The PDK used here is ASAP7 with modified .lib files: the timing, capacitance and power values were changed, while the .lef, .gds and wire RC files are unchanged. All results below are for the modified .lib, and differ from what the original PDK gives.

File: config.mk
export PLATFORM = asap7
export DESIGN_NAME = alu_arbiter
export DESIGN_NICKNAME = d
export VERILOG_FILES = /design/src/rtl/alu_arbiter.sv
export SDC_FILE = /design/constraint.sdc
export NUM_CORES = 1
export LEC_CHECK = 0
export ABC_AREA = 1
export BUFFER_PORTS_ARGS = -buffer_cell BUFx4_ASAP7_75t_R
export CAP_MARGIN = 20
export CORE_AREA = 2 2 16.7 16.9
export CORNER = TC
export CTS_BUF_LIST = BUFx16f_ASAP7_75t_R
export DETAILED_ROUTE_END_ITERATION = 8
export DIE_AREA = 0 0 18.7 18.9
export PLACE_DENSITY_LB_ADDON = 0.25
export RECOVER_POWER = 50
export SLEW_MARGIN = 15
export SYNTH_ARGS = -nofsm -noshare
export SYNTH_HDL_FRONTEND = slang
export SYNTH_SLANG_ARGS = --single-unit
export TC_NLDM_LIB_FILES = /design/modified/asap7sc7p5t_AO_RVT_TT_nldm_211120.lib /design/modified/asap7sc7p5t_INVBUF_RVT_TT_nldm_220122.lib /design/modified/asap7sc7p5t_OA_RVT_TT_nldm_211120.lib /design/modified/asap7sc7p5t_SIMPLE_RVT_TT_nldm_211120.lib /design/modified/asap7sc7p5t_SEQ_RVT_TT_nldm_220123.lib
File: constraint.sdc
# times in ps, capacitances in fF
create_clock -name clk -period 239 [get_ports clk]
set_input_delay 0 -clock clk [delete_from_list [all_inputs] [get_ports clk]]
set_output_delay 0 -clock clk [all_outputs]
set_load 1 [all_outputs]
File: src/rtl/alu_arbiter.sv
`default_nettype none
// ============================================================================
// Module      : alu_arbiter
// Description : Two-requester front end for a shared combinational ALU.
//               One operation in flight at a time: accept, issue, respond.
//               Round-robin or fixed-priority grant selected by FAIR.
// Revision    : 1.0 - initial release
// ============================================================================
module alu_arbiter #(
  parameter int FAIR = 1
) (
  input  logic        clk,
  input  logic        rst_n,
  input  logic        req0_valid,
  output logic        req0_ready,
  input  logic [31:0] req0_a,
  input  logic [31:0] req0_b,
  input  logic [2:0]  req0_op,
  output logic        rsp0_valid,
  input  logic        rsp0_ready,
  output logic [31:0] rsp0_result,
  output logic        rsp0_zero,
  input  logic        req1_valid,
  output logic        req1_ready,
  input  logic [31:0] req1_a,
  input  logic [31:0] req1_b,
  input  logic [2:0]  req1_op,
  output logic        rsp1_valid,
  input  logic        rsp1_ready,
  output logic [31:0] rsp1_result,
  output logic        rsp1_zero,
  output logic [31:0] alu_a,
  output logic [31:0] alu_b,
  output logic [2:0]  alu_op,
  input  logic [31:0] alu_out,
  input  logic        alu_zero,
  output logic        busy
);

  localparam logic c_fairMode = (FAIR != 0);

  typedef enum logic [1:0] {
    IDLE  = 2'd0,
    ISSUE = 2'd1,
    RESP  = 2'd2
  } state_t;

  state_t      r_state;
  state_t      w_nextState;
  logic        r_owner;      // requester that owns the in-flight operation
  logic        r_lastGrant;  // requester granted most recently
  logic [31:0] r_opA;
  logic [31:0] r_opB;
  logic [2:0]  r_op;
  logic [31:0] r_result;
  logic        r_zero;
  logic        w_anyValid;
  logic        w_grant1;
  logic        w_accept;

  // State register; reset parks the FSM in IDLE, dropping any in-flight op
  always_ff @(posedge clk or negedge rst_n) begin
    if (!rst_n) begin
      r_state <= IDLE;
    end else begin
      r_state <= w_nextState;
    end
  end

  // Grant decision: requester 1 wins alone, or on contention when fair and 0 went last
  always_comb begin
    w_anyValid = req0_valid | req1_valid;
    w_grant1   = req1_valid & (~req0_valid | (c_fairMode & ~r_lastGrant));
  end

  // Next-state and handshake outputs; ready is gated by rst_n so it stays low during reset
  always_comb begin
    w_nextState = r_state;
    w_accept    = 1'b0;
    req0_ready  = 1'b0;
    req1_ready  = 1'b0;
    rsp0_valid  = 1'b0;
    rsp1_valid  = 1'b0;
    case (r_state)
      IDLE: begin
        if (rst_n && w_anyValid) begin
          w_accept    = 1'b1;
          req0_ready  = ~w_grant1;
          req1_ready  = w_grant1;
          w_nextState = ISSUE;
        end
      end
      ISSUE: begin
        w_nextState = RESP;
      end
      RESP: begin
        rsp0_valid = ~r_owner;
        rsp1_valid = r_owner;
        if (r_owner ? rsp1_ready : rsp0_ready) begin
          w_nextState = IDLE;
        end
      end
      default: begin
        w_nextState = IDLE;
      end
    endcase
  end

  // Operand capture and grant bookkeeping on accept; last grant resets to 1 so 0 wins first
  always_ff @(posedge clk or negedge rst_n) begin
    if (!rst_n) begin
      r_owner     <= 1'b0;
      r_lastGrant <= 1'b1;
      r_opA       <= '0;
      r_opB       <= '0;
      r_op        <= '0;
    end else if (w_accept) begin
      r_owner     <= w_grant1;
      r_lastGrant <= w_grant1;
      r_opA       <= w_grant1 ? req1_a  : req0_a;
      r_opB       <= w_grant1 ? req1_b  : req0_b;
      r_op        <= w_grant1 ? req1_op : req0_op;
    end
  end

  // Result capture: the ALU has settled on the operand registers by ISSUE
  always_ff @(posedge clk or negedge rst_n) begin
    if (!rst_n) begin
      r_result <= '0;
      r_zero   <= 1'b0;
    end else if (r_state == ISSUE) begin
      r_result <= alu_out;
      r_zero   <= alu_zero;
    end
  end

  assign alu_a       = r_opA;
  assign alu_b       = r_opB;
  assign alu_op      = r_op;
  assign busy        = (r_state != IDLE);
  assign rsp0_result = rsp0_valid ? r_result : '0;
  assign rsp0_zero   = rsp0_valid & r_zero;
  assign rsp1_result = rsp1_valid ? r_result : '0;
  assign rsp1_zero   = rsp1_valid & r_zero;

endmodule
`default_nettype wire

File: asap7_excerpts/config.mk
# Some lines of asap7/config.mk
# A value set with ?= is a default, which the design's own settings replace.
export DONT_USE_CELLS          = *x1p*_ASAP7* *xp*_ASAP7*
export DONT_USE_CELLS          += SDF* ICG*
export IO_PLACER_H             ?= M4
export IO_PLACER_V             ?= M5
export PLACE_DENSITY ?= 0.60
export MIN_ROUTING_LAYER       ?= M2
export MIN_CLK_ROUTING_LAYER   ?= M4
export MAX_ROUTING_LAYER       ?= M7
File: asap7_excerpts/tech.lef
# Some lines of asap7/lef/asap7_tech_1x_201209.lef
LAYER M2
  TYPE ROUTING ;
  DIRECTION HORIZONTAL ;
  WIDTH 0.018 ;
  PITCH 0.045 0.036 ;
END M2
LAYER M3
  TYPE ROUTING ;
  DIRECTION VERTICAL ;
  PITCH 0.036 ;
  WIDTH 0.018 ;
END M3
LAYER M4
  TYPE ROUTING ;
  DIRECTION HORIZONTAL ;
  PITCH 0.048 ;
  WIDTH 0.024 ;
END M4
LAYER M5
  TYPE ROUTING ;
  DIRECTION VERTICAL ;
  PITCH 0.048 ;
  WIDTH 0.024 ;
END M5
LAYER M6
  TYPE ROUTING ;
  DIRECTION HORIZONTAL ;
  PITCH 0.064 ;
  WIDTH 0.032 ;
END M6
LAYER M7
  TYPE ROUTING ;
  DIRECTION VERTICAL ;
  PITCH 0.064 ;
  WIDTH 0.032 ;
  TYPE ROUTING ;
  DIRECTION VERTICAL ;
END M7
# Some lines of asap7/lef/asap7sc7p5t_28_R_1x_220121a.lef
SITE asap7sc7p5t
  CLASS CORE ;
  SIZE 0.054 BY 0.270 ;
END asap7sc7p5t
File: asap7_excerpts/setRC.tcl
# Some lines of asap7/setRC.tcl
# Resistance in kohm and capacitance in fF, per um of wire. Final timing uses extracted values instead.
set_layer_rc -layer M2 -resistance 4.62311E-02 -capacitance 1.84542E-01
set_layer_rc -layer M3 -resistance 3.63251E-02 -capacitance 1.53955E-01
set_layer_rc -layer M4 -resistance 2.03083E-02 -capacitance 1.89434E-01
set_layer_rc -layer M5 -resistance 1.93005E-02 -capacitance 1.71593E-01
set_layer_rc -layer M6 -resistance 1.18619E-02 -capacitance 1.76146E-01
set_layer_rc -layer M7 -resistance 1.25311E-02 -capacitance 1.47030E-01
set_wire_rc -signal -resistance 3.23151E-02 -capacitance 1.73323E-01
set_wire_rc -clock -resistance 5.13971E-02 -capacitance 1.44549E-01
File: asap7_excerpts/modified/cells.lib
/* modified .lib (not the original values) */
/* Excerpt of the modified library that the flow read. It holds, for a selection of cell families,
   the type with the most total area after synthesis (run 1). Some cells of the worst setup path
   after layout (run 1) are included. Some of that path's arcs have their delay table, with only the
   index points near the path's slews and loads. The other tables are samples, cut to their first
   index points. All files have the units and conditions of the first. Other cells, attributes and
   tables are omitted. */
/* /design/modified/asap7sc7p5t_INVBUF_RVT_TT_nldm_220122.lib (modified) */
library (asap7sc7p5t_INVBUF_RVT_TT_nldm_211120) {
  delay_model : table_lookup;
  capacitive_load_unit (1,ff);
  leakage_power_unit : "1pW";
  time_unit : "1ps";
  voltage_unit : "1V";
  input_threshold_pct_fall : 50;
  input_threshold_pct_rise : 50;
  nom_voltage : 0.7;
  output_threshold_pct_fall : 50;
  output_threshold_pct_rise : 50;
  slew_lower_threshold_pct_fall : 10;
  slew_lower_threshold_pct_rise : 10;
  slew_upper_threshold_pct_fall : 90;
  slew_upper_threshold_pct_rise : 90;
  lu_table_template (delay_template_7x7_x1) {
    variable_1 : input_net_transition;
    variable_2 : total_output_net_capacitance;
  }
  cell (BUFx2_ASAP7_75t_R) {
    area : 0.0729;
    leakage_power () {
      value : 96.8625;
    }
    pin (Y) {
      direction : output;
      function : "A";
      max_capacitance : 92.16;
    }
    pin (A) {
      direction : input;
      capacitance : 0.635792;
      rise_capacitance : 0.635792;
      fall_capacitance : 0.635734;
    }
  }
  cell (BUFx6f_ASAP7_75t_R) {
    area : 0.1458;
    pin (Y) {
      direction : output;
      function : "A";
      max_capacitance : 184.32;
      timing () {
        related_pin : "A";
        timing_sense : positive_unate;
        timing_type : combinational;
        cell_fall (delay_template_7x7_x1) {
          index_1 ("5, 10, 20, 40, 80, 160");
          index_2 ("2.88, 5.76, 11.52");
          values ( \
            "14.7459, 16.837, 20.3336", \
            "16.4478, 18.5407, 22.0443", \
            "19.7722, 21.8354, 25.3394", \
            "25.3645, 27.5301, 31.1559", \
            "33.088, 35.4454, 39.2225", \
            "43.5416, 46.1803, 50.3101" \
          );
        }
      }
    }
    pin (A) {
      direction : input;
      capacitance : 1.43142;
      rise_capacitance : 1.43001;
      fall_capacitance : 1.43142;
    }
  }
  cell (INVx1_ASAP7_75t_R) {
    area : 0.04374;
    leakage_power () {
      value : 51.1588;
    }
    pin (Y) {
      direction : output;
      function : "!A";
      max_capacitance : 46.08;
      timing () {
        related_pin : "A";
        timing_sense : negative_unate;
        timing_type : combinational;
        cell_fall (delay_template_7x7_x1) {
          index_1 ("20, 40");
          index_2 ("0.72, 1.44");
          values ( \
            "10.9146, 14.4442", \
            "14.3305, 19.2484" \
          );
        }
      }
    }
    pin (A) {
      direction : input;
      capacitance : 0.694319;
      rise_capacitance : 0.694319;
      fall_capacitance : 0.694005;
    }
  }
}
/* /design/modified/asap7sc7p5t_OA_RVT_TT_nldm_211120.lib (modified) */
library (asap7sc7p5t_OA_RVT_TT_nldm_211120) {
  lu_table_template (delay_template_7x7_x1) {
    variable_1 : input_net_transition;
    variable_2 : total_output_net_capacitance;
  }
  power_lut_template (power_template_7x7_x1) {
    variable_1 : input_transition_time;
    variable_2 : total_output_net_capacitance;
  }
  cell (OAI21x1_ASAP7_75t_R) {
    area : 0.11664;
    leakage_power () {
      value : 85.4519;
    }
    pin (Y) {
      direction : output;
      function : "(!A1 * !A2) + (!B)";
      max_capacitance : 46.08;
      timing () {
        related_pin : "A1";
        timing_sense : negative_unate;
        timing_type : combinational;
        cell_rise (delay_template_7x7_x1) {
          index_1 ("5, 10");
          index_2 ("0.72, 1.44");
          values ( \
            "12.2946, 15.6859", \
            "14.0998, 17.5251" \
          );
        }
      }
      internal_power () {
        related_pin : "B";
        when : "(!A1 * A2)";
        rise_power (power_template_7x7_x1) {
          index_1 ("5, 10, 20");
          index_2 ("0.72, 1.44");
          values ( \
            "0.350216, 0.353978", \
            "0.340015, 0.346828", \
            "0.335582, 0.337573" \
          );
        }
      }
    }
    pin (A1) {
      direction : input;
      capacitance : 0.94554;
      rise_capacitance : 0.94554;
      fall_capacitance : 0.932493;
    }
    pin (A2) {
      direction : input;
      capacitance : 0.809622;
      rise_capacitance : 0.809622;
      fall_capacitance : 0.809559;
    }
    pin (B) {
      direction : input;
      capacitance : 1.06309;
      rise_capacitance : 1.06127;
      fall_capacitance : 1.06309;
    }
  }
}
/* /design/modified/asap7sc7p5t_SIMPLE_RVT_TT_nldm_211120.lib (modified) */
library (asap7sc7p5t_SIMPLE_RVT_TT_nldm_211120) {
  lu_table_template (delay_template_7x7_x1) {
    variable_1 : input_net_transition;
    variable_2 : total_output_net_capacitance;
  }
  power_lut_template (power_template_7x7_x1) {
    variable_1 : input_transition_time;
    variable_2 : total_output_net_capacitance;
  }
  cell (AND2x2_ASAP7_75t_R) {
    area : 0.08748;
    leakage_power () {
      value : 113.837;
    }
    pin (Y) {
      direction : output;
      function : "(A * B)";
      max_capacitance : 92.16;
    }
    pin (A) {
      direction : input;
      capacitance : 0.468826;
      rise_capacitance : 0.468826;
      fall_capacitance : 0.456;
    }
    pin (B) {
      direction : input;
      capacitance : 0.510532;
      rise_capacitance : 0.510244;
      fall_capacitance : 0.510532;
    }
  }
  cell (AND2x4_ASAP7_75t_R) {
    area : 0.1458;
    pin (Y) {
      direction : output;
      function : "(A * B)";
      max_capacitance : 184.32;
      timing () {
        related_pin : "B";
        timing_sense : positive_unate;
        timing_type : combinational;
        cell_fall (delay_template_7x7_x1) {
          index_1 ("20, 40");
          index_2 ("2.88, 5.76, 11.52");
          values ( \
            "22.6419, 25.5783, 30.4894", \
            "28.7143, 31.7116, 36.8227" \
          );
        }
      }
    }
    pin (A) {
      direction : input;
      capacitance : 0.992135;
      rise_capacitance : 0.992135;
      fall_capacitance : 0.970136;
    }
    pin (B) {
      direction : input;
      capacitance : 0.956824;
      rise_capacitance : 0.955886;
      fall_capacitance : 0.956824;
    }
  }
  cell (NAND2x1_ASAP7_75t_R) {
    area : 0.08748;
    leakage_power () {
      value : 54.7413;
    }
    pin (Y) {
      direction : output;
      function : "(!A) + (!B)";
      max_capacitance : 46.08;
      internal_power () {
        related_pin : "B";
        rise_power (power_template_7x7_x1) {
          index_1 ("5, 10, 20");
          index_2 ("0.72, 1.44, 2.88");
          values ( \
            "0.118276, 0.122981, 0.126792", \
            "0.113623, 0.117309, 0.121573", \
            "0.10902, 0.111825, 0.116073" \
          );
        }
      }
    }
    pin (A) {
      direction : input;
      capacitance : 0.81195;
      rise_capacitance : 0.81195;
      fall_capacitance : 0.782256;
    }
    pin (B) {
      direction : input;
      capacitance : 0.812071;
      rise_capacitance : 0.810851;
      fall_capacitance : 0.812071;
    }
  }
  cell (NAND2x2_ASAP7_75t_R) {
    area : 0.1458;
    pin (Y) {
      direction : output;
      function : "(!A) + (!B)";
      max_capacitance : 92.16;
      timing () {
        related_pin : "A";
        timing_sense : negative_unate;
        timing_type : combinational;
        cell_rise (delay_template_7x7_x1) {
          index_1 ("5, 10, 20");
          index_2 ("1.44, 2.88, 5.76");
          values ( \
            "12.5758, 16.2798, 23.2526", \
            "14.6418, 18.2954, 25.4858", \
            "19.0882, 22.8018, 29.9338" \
          );
        }
      }
    }
    pin (A) {
      direction : input;
      capacitance : 1.57608;
      rise_capacitance : 1.57608;
      fall_capacitance : 1.51498;
    }
    pin (B) {
      direction : input;
      capacitance : 1.67241;
      rise_capacitance : 1.67127;
      fall_capacitance : 1.67241;
    }
  }
  cell (NOR2x1_ASAP7_75t_R) {
    area : 0.08748;
    leakage_power () {
      value : 46.7758;
    }
    pin (Y) {
      direction : output;
      function : "(!A * !B)";
      max_capacitance : 46.08;
    }
    pin (A) {
      direction : input;
      capacitance : 1.11151;
      rise_capacitance : 1.06975;
      fall_capacitance : 1.11151;
    }
    pin (B) {
      direction : input;
      capacitance : 1.12907;
      rise_capacitance : 1.12907;
      fall_capacitance : 1.12633;
    }
  }
  cell (NOR2x2_ASAP7_75t_R) {
    area : 0.1458;
    pin (Y) {
      direction : output;
      function : "(!A * !B)";
      max_capacitance : 92.16;
      timing () {
        related_pin : "A";
        timing_sense : negative_unate;
        timing_type : combinational;
        cell_fall (delay_template_7x7_x1) {
          index_1 ("20, 40");
          index_2 ("5.76, 11.52, 23.04");
          values ( \
            "22.116, 31.9451, 51.3697", \
            "29.1136, 39.3032, 59.1218" \
          );
        }
      }
    }
    pin (A) {
      direction : input;
      capacitance : 2.14318;
      rise_capacitance : 2.06753;
      fall_capacitance : 2.14318;
    }
    pin (B) {
      direction : input;
      capacitance : 2.27642;
      rise_capacitance : 2.27642;
      fall_capacitance : 2.26831;
    }
  }
  cell (OR2x2_ASAP7_75t_R) {
    area : 0.08748;
    leakage_power () {
      value : 150.186;
    }
    pin (Y) {
      direction : output;
      function : "(A) + (B)";
      max_capacitance : 92.16;
      timing () {
        related_pin : "A";
        timing_sense : positive_unate;
        timing_type : combinational;
        cell_rise (delay_template_7x7_x1) {
          index_1 ("5, 10");
          index_2 ("1.44, 2.88, 5.76");
          values ( \
            "18.6901, 22.0981, 28.1946", \
            "20.4722, 23.8963, 29.9956" \
          );
        }
      }
    }
    pin (A) {
      direction : input;
      capacitance : 0.450978;
      rise_capacitance : 0.440958;
      fall_capacitance : 0.450978;
    }
    pin (B) {
      direction : input;
      capacitance : 0.46348;
      rise_capacitance : 0.46348;
      fall_capacitance : 0.462408;
    }
  }
  cell (TIEHIx1_ASAP7_75t_R) {
    area : 0.04374;
    leakage_power () {
      value : 0.762845;
    }
    pin (H) {
      direction : output;
      function : "1";
    }
  }
}
/* /design/modified/asap7sc7p5t_SEQ_RVT_TT_nldm_220123.lib (modified) */
library (asap7sc7p5t_SEQ_RVT_TT_nldm_220123) {
  lu_table_template (delay_template_7x7) {
    variable_1 : input_net_transition;
    variable_2 : total_output_net_capacitance;
  }
  power_lut_template (passive_power_template_7x1) {
    variable_1 : input_transition_time;
  }
  cell (DFFASRHQNx1_ASAP7_75t_R) {
    area : 0.37908;
    leakage_power () {
      value : 213.531;
    }
    pin (QN) {
      direction : output;
      function : "IQN";
      max_capacitance : 46.08;
      timing () {
        related_pin : "CLK";
        timing_sense : non_unate;
        timing_type : rising_edge;
        cell_rise (delay_template_7x7) {
          index_1 ("10, 20");
          index_2 ("0.72, 1.44, 2.88");
          values ( \
            "62.0225, 68.0889, 78.0746", \
            "65.9483, 72.0349, 82.0099" \
          );
        }
      }
    }
    pin (CLK) {
      direction : input;
      capacitance : 0.481415;
      rise_capacitance : 0.481415;
      fall_capacitance : 0.47954;
      internal_power () {
        when : "(!D * !RESETN * !SETN * !QN)";
        rise_power (passive_power_template_7x1) {
          index_1 ("5, 10, 20");
          values ( \
            "0.162879, 0.161106, 0.158129" \
          );
        }
      }
    }
    pin (D) {
      direction : input;
      capacitance : 0.584146;
      rise_capacitance : 0.584146;
      fall_capacitance : 0.581105;
    }
    pin (RESETN) {
      direction : input;
      capacitance : 0.769382;
      rise_capacitance : 0.769382;
      fall_capacitance : 0.766817;
    }
    pin (SETN) {
      direction : input;
      capacitance : 1.12263;
      rise_capacitance : 1.12033;
      fall_capacitance : 1.12263;
    }
    ff (IQN,IQNN) {
      clear : "!SETN";
      clocked_on : "CLK";
      next_state : "!D";
      preset : "!RESETN";
    }
  }
}
# results with the modified .lib
=== Cells and area after synthesis (run 1), for the excerpt's cell types ===
{| class="wikitable"
|+ Instances and area
! library cell !! number !! area of all instances (sq um)
|-
| DFFASRHQNx1 || 104 || 39.424
|-
| OAI21x1 || 138 || 16.096
|-
| NAND2x1 || 170 || 14.872
|-
| INVx1 || 172 || 7.523
|-
| NOR2x1 || 69 || 6.036
|-
| AND2x2 || 68 || 5.949
|-
| BUFx2 || 41 || 2.989
|-
| NAND2x2 || 1 || 0.146
|-
| NOR2x2 || 1 || 0.146
|-
| OR2x2 || 1 || 0.087
|-
| TIEHIx1 || 1 || 0.044
|-
| types not in the excerpt (4) || 43 || 4.243
|-
| total || 809 || 97.555
|}

=== Cell delays on the worst setup path of the routed design (run 1) ===
Extracted parasitics: loads include the wires, and delays are computed at the effective capacitance, not at the whole load.

* Kind: register -> output
* Launch clock arrival: 46.1 ps

{| class="wikitable"
|+ Arc by arc
! library cell !! pins !! edge in and out !! input wire delay (ps) !! slew at the input (ps) !! load (fF) !! cell delay (ps) !! arrival at the output (ps)
|-
| DFFASRHQNx1 || CLK->QN || rise->rise || 0.0 || 12.1 || 1.58 || 69.9 || 115.9
|-
| INVx1 || A->Y || rise->fall || 0.1 || 32.3 || 1.33 || 16.7 || 132.7
|-
| BUFx3 || A->Y || fall->fall || 0.1 || 18.2 || 2.63 || 21.5 || 154.3
|-
| NAND2x2 || A->Y || fall->rise || 0.2 || 10.2 || 2.85 || 18.2 || 172.7
|-
| NOR2x2 || A->Y || rise->fall || 0.3 || 23.5 || 10.50 || 30.8 || 203.7
|-
| BUFx6f || A->Y || fall->fall || 0.7 || 46.4 || 9.29 || 29.4 || 233.8
|-
| AND2x4 || B->Y || fall->fall || 3.7 || 20.8 || 1.86 || 21.7 || 259.3
|-
| BUFx6f || A->Y || fall->fall || 0.3 || 8.0 || 1.93 || 15.0 || 274.6
|}

* Arrival: 275.1 ps
* Data required time: 239.0 ps
* Slack: -36.1 ps

# results with the modified .lib
==> reports/summary.txt, run 1 <==
GRT Residual Overflow -> 0
Power per Cell Area -> 21400 mW/mm2
I/O pin count -> 311
M2 wire length -> 1.06 mm
Chip height -> 18.9 um
Reg2reg start -> r_state[0]
Buffers on Ports -> 310
Worst Setup Start Kind -> flip-flop
Max Cap Violations -> 1
Top cells by area, synth -> DFFASRHQNx1, OAI21x1, NAND2x1
Num rows -> 54
Failing checks -> hold timing, capacitance limit, slew limit, setup timing
Commonest non-fill, non-tap cells in the layout -> BUFx2, BUFx4, INVx1
Via count -> 10200
Post-Syn Instances -> 809
Yosys top cell area share -> 40.4%
Setup violations, final -> 150
WL final -> 3.79 mm
M4 wire len -> 551 um
Clk buf depth -> 2
CP Class -> reg2out
Flop2flop setup slack -> -17 ps
Non-Filler Instances -> 1649
Min-Delay Path Class -> in2reg
Unrepaired setup endpoints after global routing -> yes
Post-DP HPWL -> 2.17 mm
H-tree levels -> 3
Worst min-delay path endpoint -> alu_b[29]
WL M3 -> 1.98 mm
Hold_sp -> req0_b[29]
Highest Clock Rate -> 3640 MHz
Worst slack at placement -> -1.13 ps
Outcome -> complete, but fails checks
Worst-skew pair later-pin latency -> 47 ps
DIE AREA -> 353 um2
Arrival time at the worst endpoint -> 275 ps
Share of layout cells above drive strength 1 -> 53.1%
Initial Util -> 45.7%
Clk pin slew, worst setup/hold paths -> 13 ps
Drc violations -> 0
# placed instances -> 1310
P_leak -> 122 nW
Setup TNS -> -2430 ps
Worst hold slack -> -0.813 ps
GRT Total Usage -> 11.0%
Peak supply drop -> 0.00941 V
R2R depth -> 8
GP Congestion -> 0.564
Initial detailed-routing violation count -> 165
Global-route wire length before repair -> 4.97 mm
Clk sinks -> 104
DRT antenna net count -> 0
Yosys warning count -> 1
CTS tree -> done
Synth unique cells -> 15
Root Driver -> BUFx16f
Minimum clock period -> 275 ps
Largest net degree at the start of global routing -> 105
Post-Synthesis Mean Instance Area -> 0.121 um2
DP Area -> 137 um2
Via density -> 6.19
Worst Max-Slew Pin Slew -> 440 ps
R2R Path End -> alu_a[14]
Worst path slowest cell -> DFFASRHQNx1
Drt pass-1 iters -> 4
Final clock skew -> 3.81 ps
Worst path max stage delay -> 70 ps
Seq/Total Area, Yosys -> 40.4%
Num CTS Buffers -> 9
Hold depth -> 5
Synthesized flop and latch total -> 104
Design area -> 180 um2
Relative slew slack -> -37.7%
FILL cells -> 762
Pins Over Slew Limit -> 100
Syn Std Cell Area -> 97.6 um2
Worst path cell trace -> INVx1 > BUFx3 > NAND2x2 > NOR2x2 > BUFx6f > AND2x4 > BUFx6f
Die X -> 18.7 um
Core footprint -> 213 um2
Cell mode on critical path -> BUFx6f
Antenna Cells -> 0
Req. time, crit path -> 239 ps
Final period util -> 115%
Most common cell after layout, fill and taps aside -> BUFx2
Synth-to-Final Area Change -> 84.2%
Nets -> 1709
Yosys top cell by area -> DFFASRHQNx1
Hold Fails Final Rpt -> 1
Max FO, Critical Path -> 7
WL/cell -> 2.30 um
Setup slack after layout -> -36.1 ps
CP Capture Type -> output pin
Vias in the first global route -> 9288
[routing by layer]
metal,global-route usage (%),part of all wire [%]
M7,0,0
M6,0,0
M5,4.29,5.2
M4,5.39,15
M3,22.7,52
M2,21.3,28
[synthesized netlist by cell type, drive strengths merged]
master	n
NOR2	70
OR3	1
AND2	68
TIEHI	1
AND3	1
OA21	33
OR2	1
OAI21	138
INV	172
DFFASRHQN	104
NAND2	171
BUF	49
[cells by family (layout without fill, tap and decap cells)]
logic type	after synthesis	count (layout)	share of synthesized area, %
AO/OA/AOI/OAI	171	171	20.0
buffers and inverters	221	850	11.5
AND/OR/NAND/NOR	312	312	28.1
flip-flops	104	104	40.4
other	1	104	0.0448
[stage by stage]
stage               util (%)  power [mW]
global placement        64.1        2.45
floorplan                  -        1.72
detailed placement      64.1        2.46
finish                  84.2        3.85
global route            84.2        3.98
CTS                     78.1        3.31
[worst max path at each step]
stage,from,endpoint,slack [ps],depth (start not counted)
final,r_state[1],rsp1_result[7],-36,7
after CTS,r_state[1],rsp1_result[24],-35,7
after global placement,r_lastGrant,alu_a[15],3,6
after global routing,r_state[1],rsp1_result[7],-50,7
after floorplan,r_lastGrant,alu_a[18],-4,6
after detailed placement,r_lastGrant,alu_a[15],-1,6
[where the power goes]
group | total, mW | internal (mW) | switching [mW]
clock | 0.520 | 0.290 | 0.229
sequential | 0.664 | 0.544 | 0.120
combinational | 2.67 | 1.49 | 1.18
total | 3.85 | 2.32 | 1.53
[registers in the layout (all words and copies together) (netlist names)]
signal,flops
r_zero,1
r_lastGrant,1
r_result,32
alu_a,32
alu_op,3
alu_b,32
r_state,2
r_owner,1
[final cells by class]
cell class                      count  area [um2]  share of cell area [%]
Clock inverter                      7       0.539                   0.300
Sequential cell                   104        39.4                    21.9
Multi-Input combinational cell    483        52.8                    29.4
Inverter                          172        7.55                    4.20
Tie cell                          104        4.55                    2.53
Timing Repair Buffer              662        68.8                    38.3
Clock buffer                        9        2.89                    1.61
Tap cell                          108        3.15                    1.75
[worst max-delay path, delay by kind of cell (launching register included)]
family	cells	cell delay, ps
and+or+nand+nor	3	71
buffers and inverters	4	83
DFF	1	70
[repair_timing]
action | 4_1_cts | 5_1_grt
hold buffers | 263 | 6
setup endpoints to repair | 72 | 151
gates resized for setup | 152 | 203
setup buffers | 10 | 20
pin swaps | 3 | 20
endpoints found under the hold margin | 204 | 7
gates cloned | 9 | 21
No activity file was read; power rests on OpenSTA's default activity.
==> run 2, diff against run 1 <==
- SKIP_LAST_GASP: unset -> 1
# results with the modified .lib
==> run 2 against run 1 <==
  * The run still ends with hold timing, capacitance limit, slew limit, setup timing unresolved
  * Clock skew increased by 0.95 ps
  * Critical path depth unchanged
  * Sequential share of layout area decreased by 0.22 points
  * Total power rose by 0.28%
  * Final area up 1.0%
  * Maximum frequency grew 0.32%
  * Setup slack gained 0.87 ps
  * Combinational power about the same
  * Largest cell class unchanged
  * Clock power about the same
==> reports/summary.txt, run 2 (synthesized netlist as in run 1, its figures left out) <==
M4 wire len -> 578 um (+4.9%)
Buffers on Ports -> 310 (unchanged)
Reg2reg start -> r_state[0]
Chip height -> 18.9 um (unchanged)
H-tree levels -> 3 (unchanged)
Min-Delay Path Class -> in2reg
CTS tree -> done
M2 wire length -> 1.08 mm (+1.7%)
Clk buf depth -> 2 (unchanged)
Worst path cell trace -> INVx1 > BUFx3 > NAND2x2 > NOR2x2 > BUFx6f > AND2x4 > BUFx6f
Arrival time at the worst endpoint -> 274 ps (about the same)
Commonest non-fill, non-tap cells in the layout -> BUFx2, BUFx4, INVx1
Failing checks -> hold timing, capacitance limit, slew limit, setup timing
Hold Fails Final Rpt -> 1 (unchanged)
Worst path slowest cell -> DFFASRHQNx1
Max Cap Violations -> 1 (unchanged)
Relative slew slack -> -15.2% (+22 points)
Worst hold slack -> -1.12 ps (-0.307 ps)
Worst path max stage delay -> 70 ps (about the same)
Cell mode on critical path -> BUFx6f
Global-route wire length before repair -> 5.01 mm (+0.80%)
Clk pin slew, worst setup/hold paths -> 13 ps (about the same)
Max FO, Critical Path -> 7 (unchanged)
Hold depth -> 5 (unchanged)
Num rows -> 54 (unchanged)
Via count -> 10200 (unchanged)
Die X -> 18.7 um (unchanged)
Hold_sp -> req0_b[23]
Worst Setup Start Kind -> flip-flop
WL M3 -> 2.04 mm (+3.1%)
Worst min-delay path endpoint -> alu_b[23]
Setup violations, final -> 164 (+9.3%)
Root Driver -> BUFx16f
Design area -> 182 um2 (+1.0%)
Worst-skew pair later-pin latency -> 49 ps (about the same)
WL/cell -> 2.39 um (+3.8%)
I/O pin count -> 311 (unchanged)
R2R depth -> 9 (+1)
Unrepaired setup endpoints after global routing -> yes
Power per Cell Area -> 21300 mW/mm2 (-0.71%)
Antenna Cells -> 0 (unchanged)
Final clock skew -> 4.75 ps (+0.946 ps)
Most common cell after layout, fill and taps aside -> BUFx2
Core footprint -> 213 um2 (unchanged)
Largest net degree at the start of global routing -> 105 (unchanged)
Vias in the first global route -> 9332 (+0.47%)
CP Capture Type -> output pin
Peak supply drop -> 0.00950 V (+0.98%)
Setup slack after layout -> -35.2 ps (+0.868 ps)
Synth-to-Final Area Change -> 86.1%
Drt pass-1 iters -> 4 (unchanged)
GP Congestion -> 0.564 (unchanged)
Initial detailed-routing violation count -> 181 (+9.7%)
Via density -> 6.17 (-0.24%)
DIE AREA -> 353 um2 (unchanged)
GRT Residual Overflow -> 0 (unchanged)
Final period util -> 115% (-0.36 points)
Pins Over Slew Limit -> 100 (unchanged)
Post-DP HPWL -> 2.17 mm (unchanged)
Num CTS Buffers -> 9 (unchanged)
Share of layout cells above drive strength 1 -> 54.6% (+1.5 points)
GRT Total Usage -> 11.1% (+0.083 points)
Clk sinks -> 104 (unchanged)
CP Class -> reg2out
DP Area -> 137 um2 (unchanged)
Worst Max-Slew Pin Slew -> 369 ps (-71.8 ps)
Nets -> 1713 (+0.23%)
Minimum clock period -> 274 ps (-0.868 ps)
DRT antenna net count -> 0 (unchanged)
Initial Util -> 45.7% (unchanged)
Worst slack at placement -> -1.13 ps (unchanged)
R2R Path End -> alu_b[2]
P_leak -> 124 nW (+1.6%)
WL final -> 3.95 mm (+4.0%)
Highest Clock Rate -> 3650 MHz (+0.32%)
Flop2flop setup slack -> -18 ps (-2 ps)
Drc violations -> 0 (unchanged)
Req. time, crit path -> 239 ps (about the same)
CP Launch Point -> r_state[1]
Outcome -> complete, but fails checks
-- run 2: changes by cell type in the layout (fill, tap and decap cells not counted), sizes merged --
| cell | delta |
|---|---|
| BUF | +4 |
-- run 2: timing repair --
action	in CTS	in global routing
cloned	9	20
endpoints found under the hold margin	204	6
pin swaps	3	49
endpoints found under the setup margin	72	149
setup buffers	10	24
gates resized for setup	141	234
hold buffers	264	6
-- run 2: how the worst max path moves through the flow --
| stage | endpoint | slack [ps] | depth (start not counted) |
|---|---|---|---|
| after floorplan | alu_a[18] | -4 | 6 |
| after global placement | alu_a[15] | 3 | 6 |
| after CTS | rsp1_result[24] | -35 | 7 |
| after detailed placement | alu_a[15] | -1 | 6 |
| after global routing | rsp1_result[10] | -50 | 7 |
| final | rsp1_result[10] | -35 | 7 |
-- run 2: routing by layer --
layer	vias up	share of wire, %	track usage [%]
M2	5318	27	21.5
M5	6	5.9	4.44
M7	-	0.13	0.142
M4	209	15	5.31
M1	3739	-	-
M3	929	52	22.8
M6	2	0.13	0
-- run 2: layout make-up --
cell class / instances / area [um2]
Clock buffer: 9 / 2.89
Sequential cell: 104 / 39.4
Inverter: 172 / 7.55
Multi-Input combinational cell: 483 / 54.1
Tap cell: 108 / 3.15
Tie cell: 104 / 4.55
Timing Repair Buffer: 666 / 69.3
Fill cell: 769 / 31.8
Clock inverter: 7 / 0.539
-- run 2: where the power goes --
part / internal [mW] / switching (mW)
clock network: 0.290 / 0.230
logic: 1.48 / 1.20
registers: 0.544 / 0.121
total: 2.31 / 1.55
-- run 2: stage by stage --
step | power, mW | instances | setup TNS (ps) | hold slack (ps) | utilization (%)
floorplan | 1.72 | 912 | -180 | -31.2 | -
global placement | 2.45 | 1310 | 0 | 31.2 | 64.1
detailed placement | 2.46 | 1310 | -4.40 | 31.6 | 64.1
CTS | 3.30 | 1609 | -1874 | 0.00742 | 77.9
global route | 3.98 | 1653 | -4053 | -1.45 | 85.1
finish | 3.86 | 1653 | -2598 | -1.12 | 85.1
-- run 2: critical path: cells and delay by family (launching register included) --
family,cells,cell delay [ps]
DFF,1,70
buffers and inverters,4,82
and+or+nand+nor,3,70
==> run 3, diff against run 2 <==
- REMOVE_ABC_BUFFERS: unset -> 1
# results with the modified .lib
==> run 3 against run 2 <==
  * The run ends with capacitance limit, setup timing unresolved
  * Via count shrank 6.1%
  * Final area shrank 6.0%
  * Sequential power shrank 1%
  * Highest routed layer is now M5
  * Die area is the same
  * Final cell count shrank 1.5%
  * Critical path depth shrank 1
  * Combinational power shrank 14%
  * Core utilization shrank 5.1 points
  * Largest power group unchanged
==> reports/summary.txt, run 3 (synthesized netlist as in run 1, its figures left out) <==
Final core occ -> 80.0% (-5.1 points)
Setup violations, final -> 138 (-16%)
R2R Path End -> alu_b[11]
GP Congestion -> 0.562 (-0.27%)
Via count -> 9585 (-6.1%)
Worst Max-Slew Pin Slew -> 311 ps (-58.0 ps)
Drt pass-1 iters -> 2 (-2)
Core footprint -> 213 um2 (unchanged)
Clk buf depth -> 2 (unchanged)
CP Capture Type -> output pin
Power per Cell Area -> 20500 mW/mm2 (-3.7%)
Worst path slowest cell -> DFFASRHQNx1
Worst slack at placement -> -5.24 ps (-4.11 ps)
Hold depth -> 3 (-2)
Power Total -> 3.50 mW (-9.5%)
DIE AREA -> 353 um2 (unchanged)
I/O pin count -> 311 (unchanged)
Setup TNS -> -2875 ps (-277 ps)
Worst path max stage delay -> 77 ps (+7 ps)
Initial detailed-routing violation count -> 91 (-50%)
Via density -> 5.88 (-4.7%)
Num rows -> 54 (unchanged)
Non-Filler Instances -> 1629 (-1.5%)
Final period util -> 114% (-1.2 points)
Worst path cell trace -> INVx2 > NAND2x2 > NOR2x2 > BUFx4 > AND2x2 > BUFx4
Share of layout cells above drive strength 1 -> 52.5% (-2.1 points)
DRT antenna net count -> 0 (unchanged)
Req. time, crit path -> 239 ps (about the same)
Failing checks -> capacitance limit, setup timing
GRT Residual Overflow -> 0 (unchanged)
Global-route wire length before repair -> 4.70 mm (-6.3%)
Arrival time at the worst endpoint -> 271 ps (-3 ps)
Hold_sp -> alu_out[20]
M4 wire len -> 562 um (-2.8%)
Synth-to-Final Area Change -> 74.9%
WL/cell -> 2.04 um (-15%)
Most common cell after layout, fill and taps aside -> BUFx4
Buffers on Ports -> 310 (unchanged)
Largest net degree at the start of global routing -> 105 (unchanged)
Worst-skew pair later-pin latency -> 47 ps (about the same)
Max Cap Violations -> 1 (unchanged)
Post-DP HPWL -> 2.12 mm (-2.2%)
Min-Delay Path Class -> in2reg
Clk pin slew, worst setup/hold paths -> 13 ps (about the same)
Design area -> 171 um2 (-6.0%)
Busiest grt layer -> M2
M2 wire length -> 1.06 mm (-2.1%)
Nets -> 1689 (-1.4%)
H-tree levels -> 3 (unchanged)
Hold Fails Final Rpt -> 0 (-1)
M2 Track Usage GR -> 21.0% (-0.44 points)
Initial Util -> 45.7% (unchanged)
Num CTS Buffers -> 9 (unchanged)
WL M3 -> 1.52 mm (-26%)
# placed instances -> 1315 (+0.38%)
Worst min-delay path endpoint -> r_result[20]
DP Area -> 138 um2 (+0.66%)
Cell mode on critical path -> BUFx4
Antenna Cells -> 0 (unchanged)
Unrepaired setup endpoints after global routing -> yes
GRT Total Usage -> 10.3% (-0.77 points)
Setup slack after layout -> -32.4 ps (+2.82 ps)
Commonest non-fill, non-tap cells in the layout -> BUFx4, BUFx2, INVx1
Pins Over Slew Limit -> 0 (-100%)
Relative slew slack -> 2.91% (+18 points)
CTS tree -> done
Vias in the first global route -> 8811 (-5.6%)
Peak supply drop -> 0.00819 V (-14%)
Outcome -> complete, but fails checks
Final clock skew -> 3.50 ps (-1.25 ps)
Clk sinks -> 104 (unchanged)
Worst hold slack -> 1.81 ps (+2.93 ps)
Worst Setup Start Kind -> flip-flop
Minimum clock period -> 271 ps (-2.82 ps)
Highest Clock Rate -> 3690 MHz (+1.0%)
Max FO, Critical Path -> 8 (+1)
Drc violations -> 0 (unchanged)
Reg2reg start -> r_state[1]
CP Class -> reg2out
Chip height -> 18.9 um (unchanged)
M3 Use GR -> 19.4% (-3.3 points)
R2R depth -> 8 (-1)
Die X -> 18.7 um (unchanged)
Root Driver -> BUFx16f
Grt M4 use -> 6.35% (+1.0 points)
Flop2flop setup slack -> -26 ps (-7 ps)
P_leak -> 106 nW (-14%)
WL final -> 3.32 mm (-16%)
run 3: timing repair:
item,in CTS,in global routing
resized for setup,18,113
pin swaps,3,53
hold endpoints to repair,204,20
setup buffers,10,13
hold buffers,256,4
cloned,5,14
setup endpoints to repair,83,144
run 3: critical path: cells and delay by family (launching register included):
family	cells	cell delay [ps]
buf+inv	3	78
flops	1	77
simple gates	3	67
run 3: how the worst max path moves through the flow:
stage,startpoint,endpoint,slack [ps],depth (start not counted)
detailed placement,r_state[0],alu_a[23],-5,5
CTS,r_state[1],rsp1_result[26],-40,6
finish,r_state[1],rsp1_result[18],-32,6
floorplan,r_lastGrant,r_lastGrant,-648,4
global placement,r_state[0],alu_a[23],-0.2,5
global route,r_state[1],rsp1_result[14],-42,6
run 3: final cells by class:
type	count	area (um2)
flip-flops and latches	104	39.4
well taps	108	3.15
fillers	935	42.8
clock buffers	10	3.21
inverters	172	7.55
clock inverters	6	0.452
repair buffers	642	63.3
multi-input cells	483	49.0
tie cells	104	4.55
run 3: metal layers:
layer	up-vias	share of wire (%)
M1	3691	-
M2	4954	32
M3	792	46
M4	148	17
M5	0	5.5
M6	0	0
M7	-	0
run 3: report_power, final:
group	internal, mW	switching (mW)	total, mW	leakage (nW)
Combinational	1.26	1.03	2.30	88.7
Sequential	0.543	0.111	0.655	13.7
Clock	0.320	0.227	0.547	4.12
Total	2.13	1.37	3.50	106
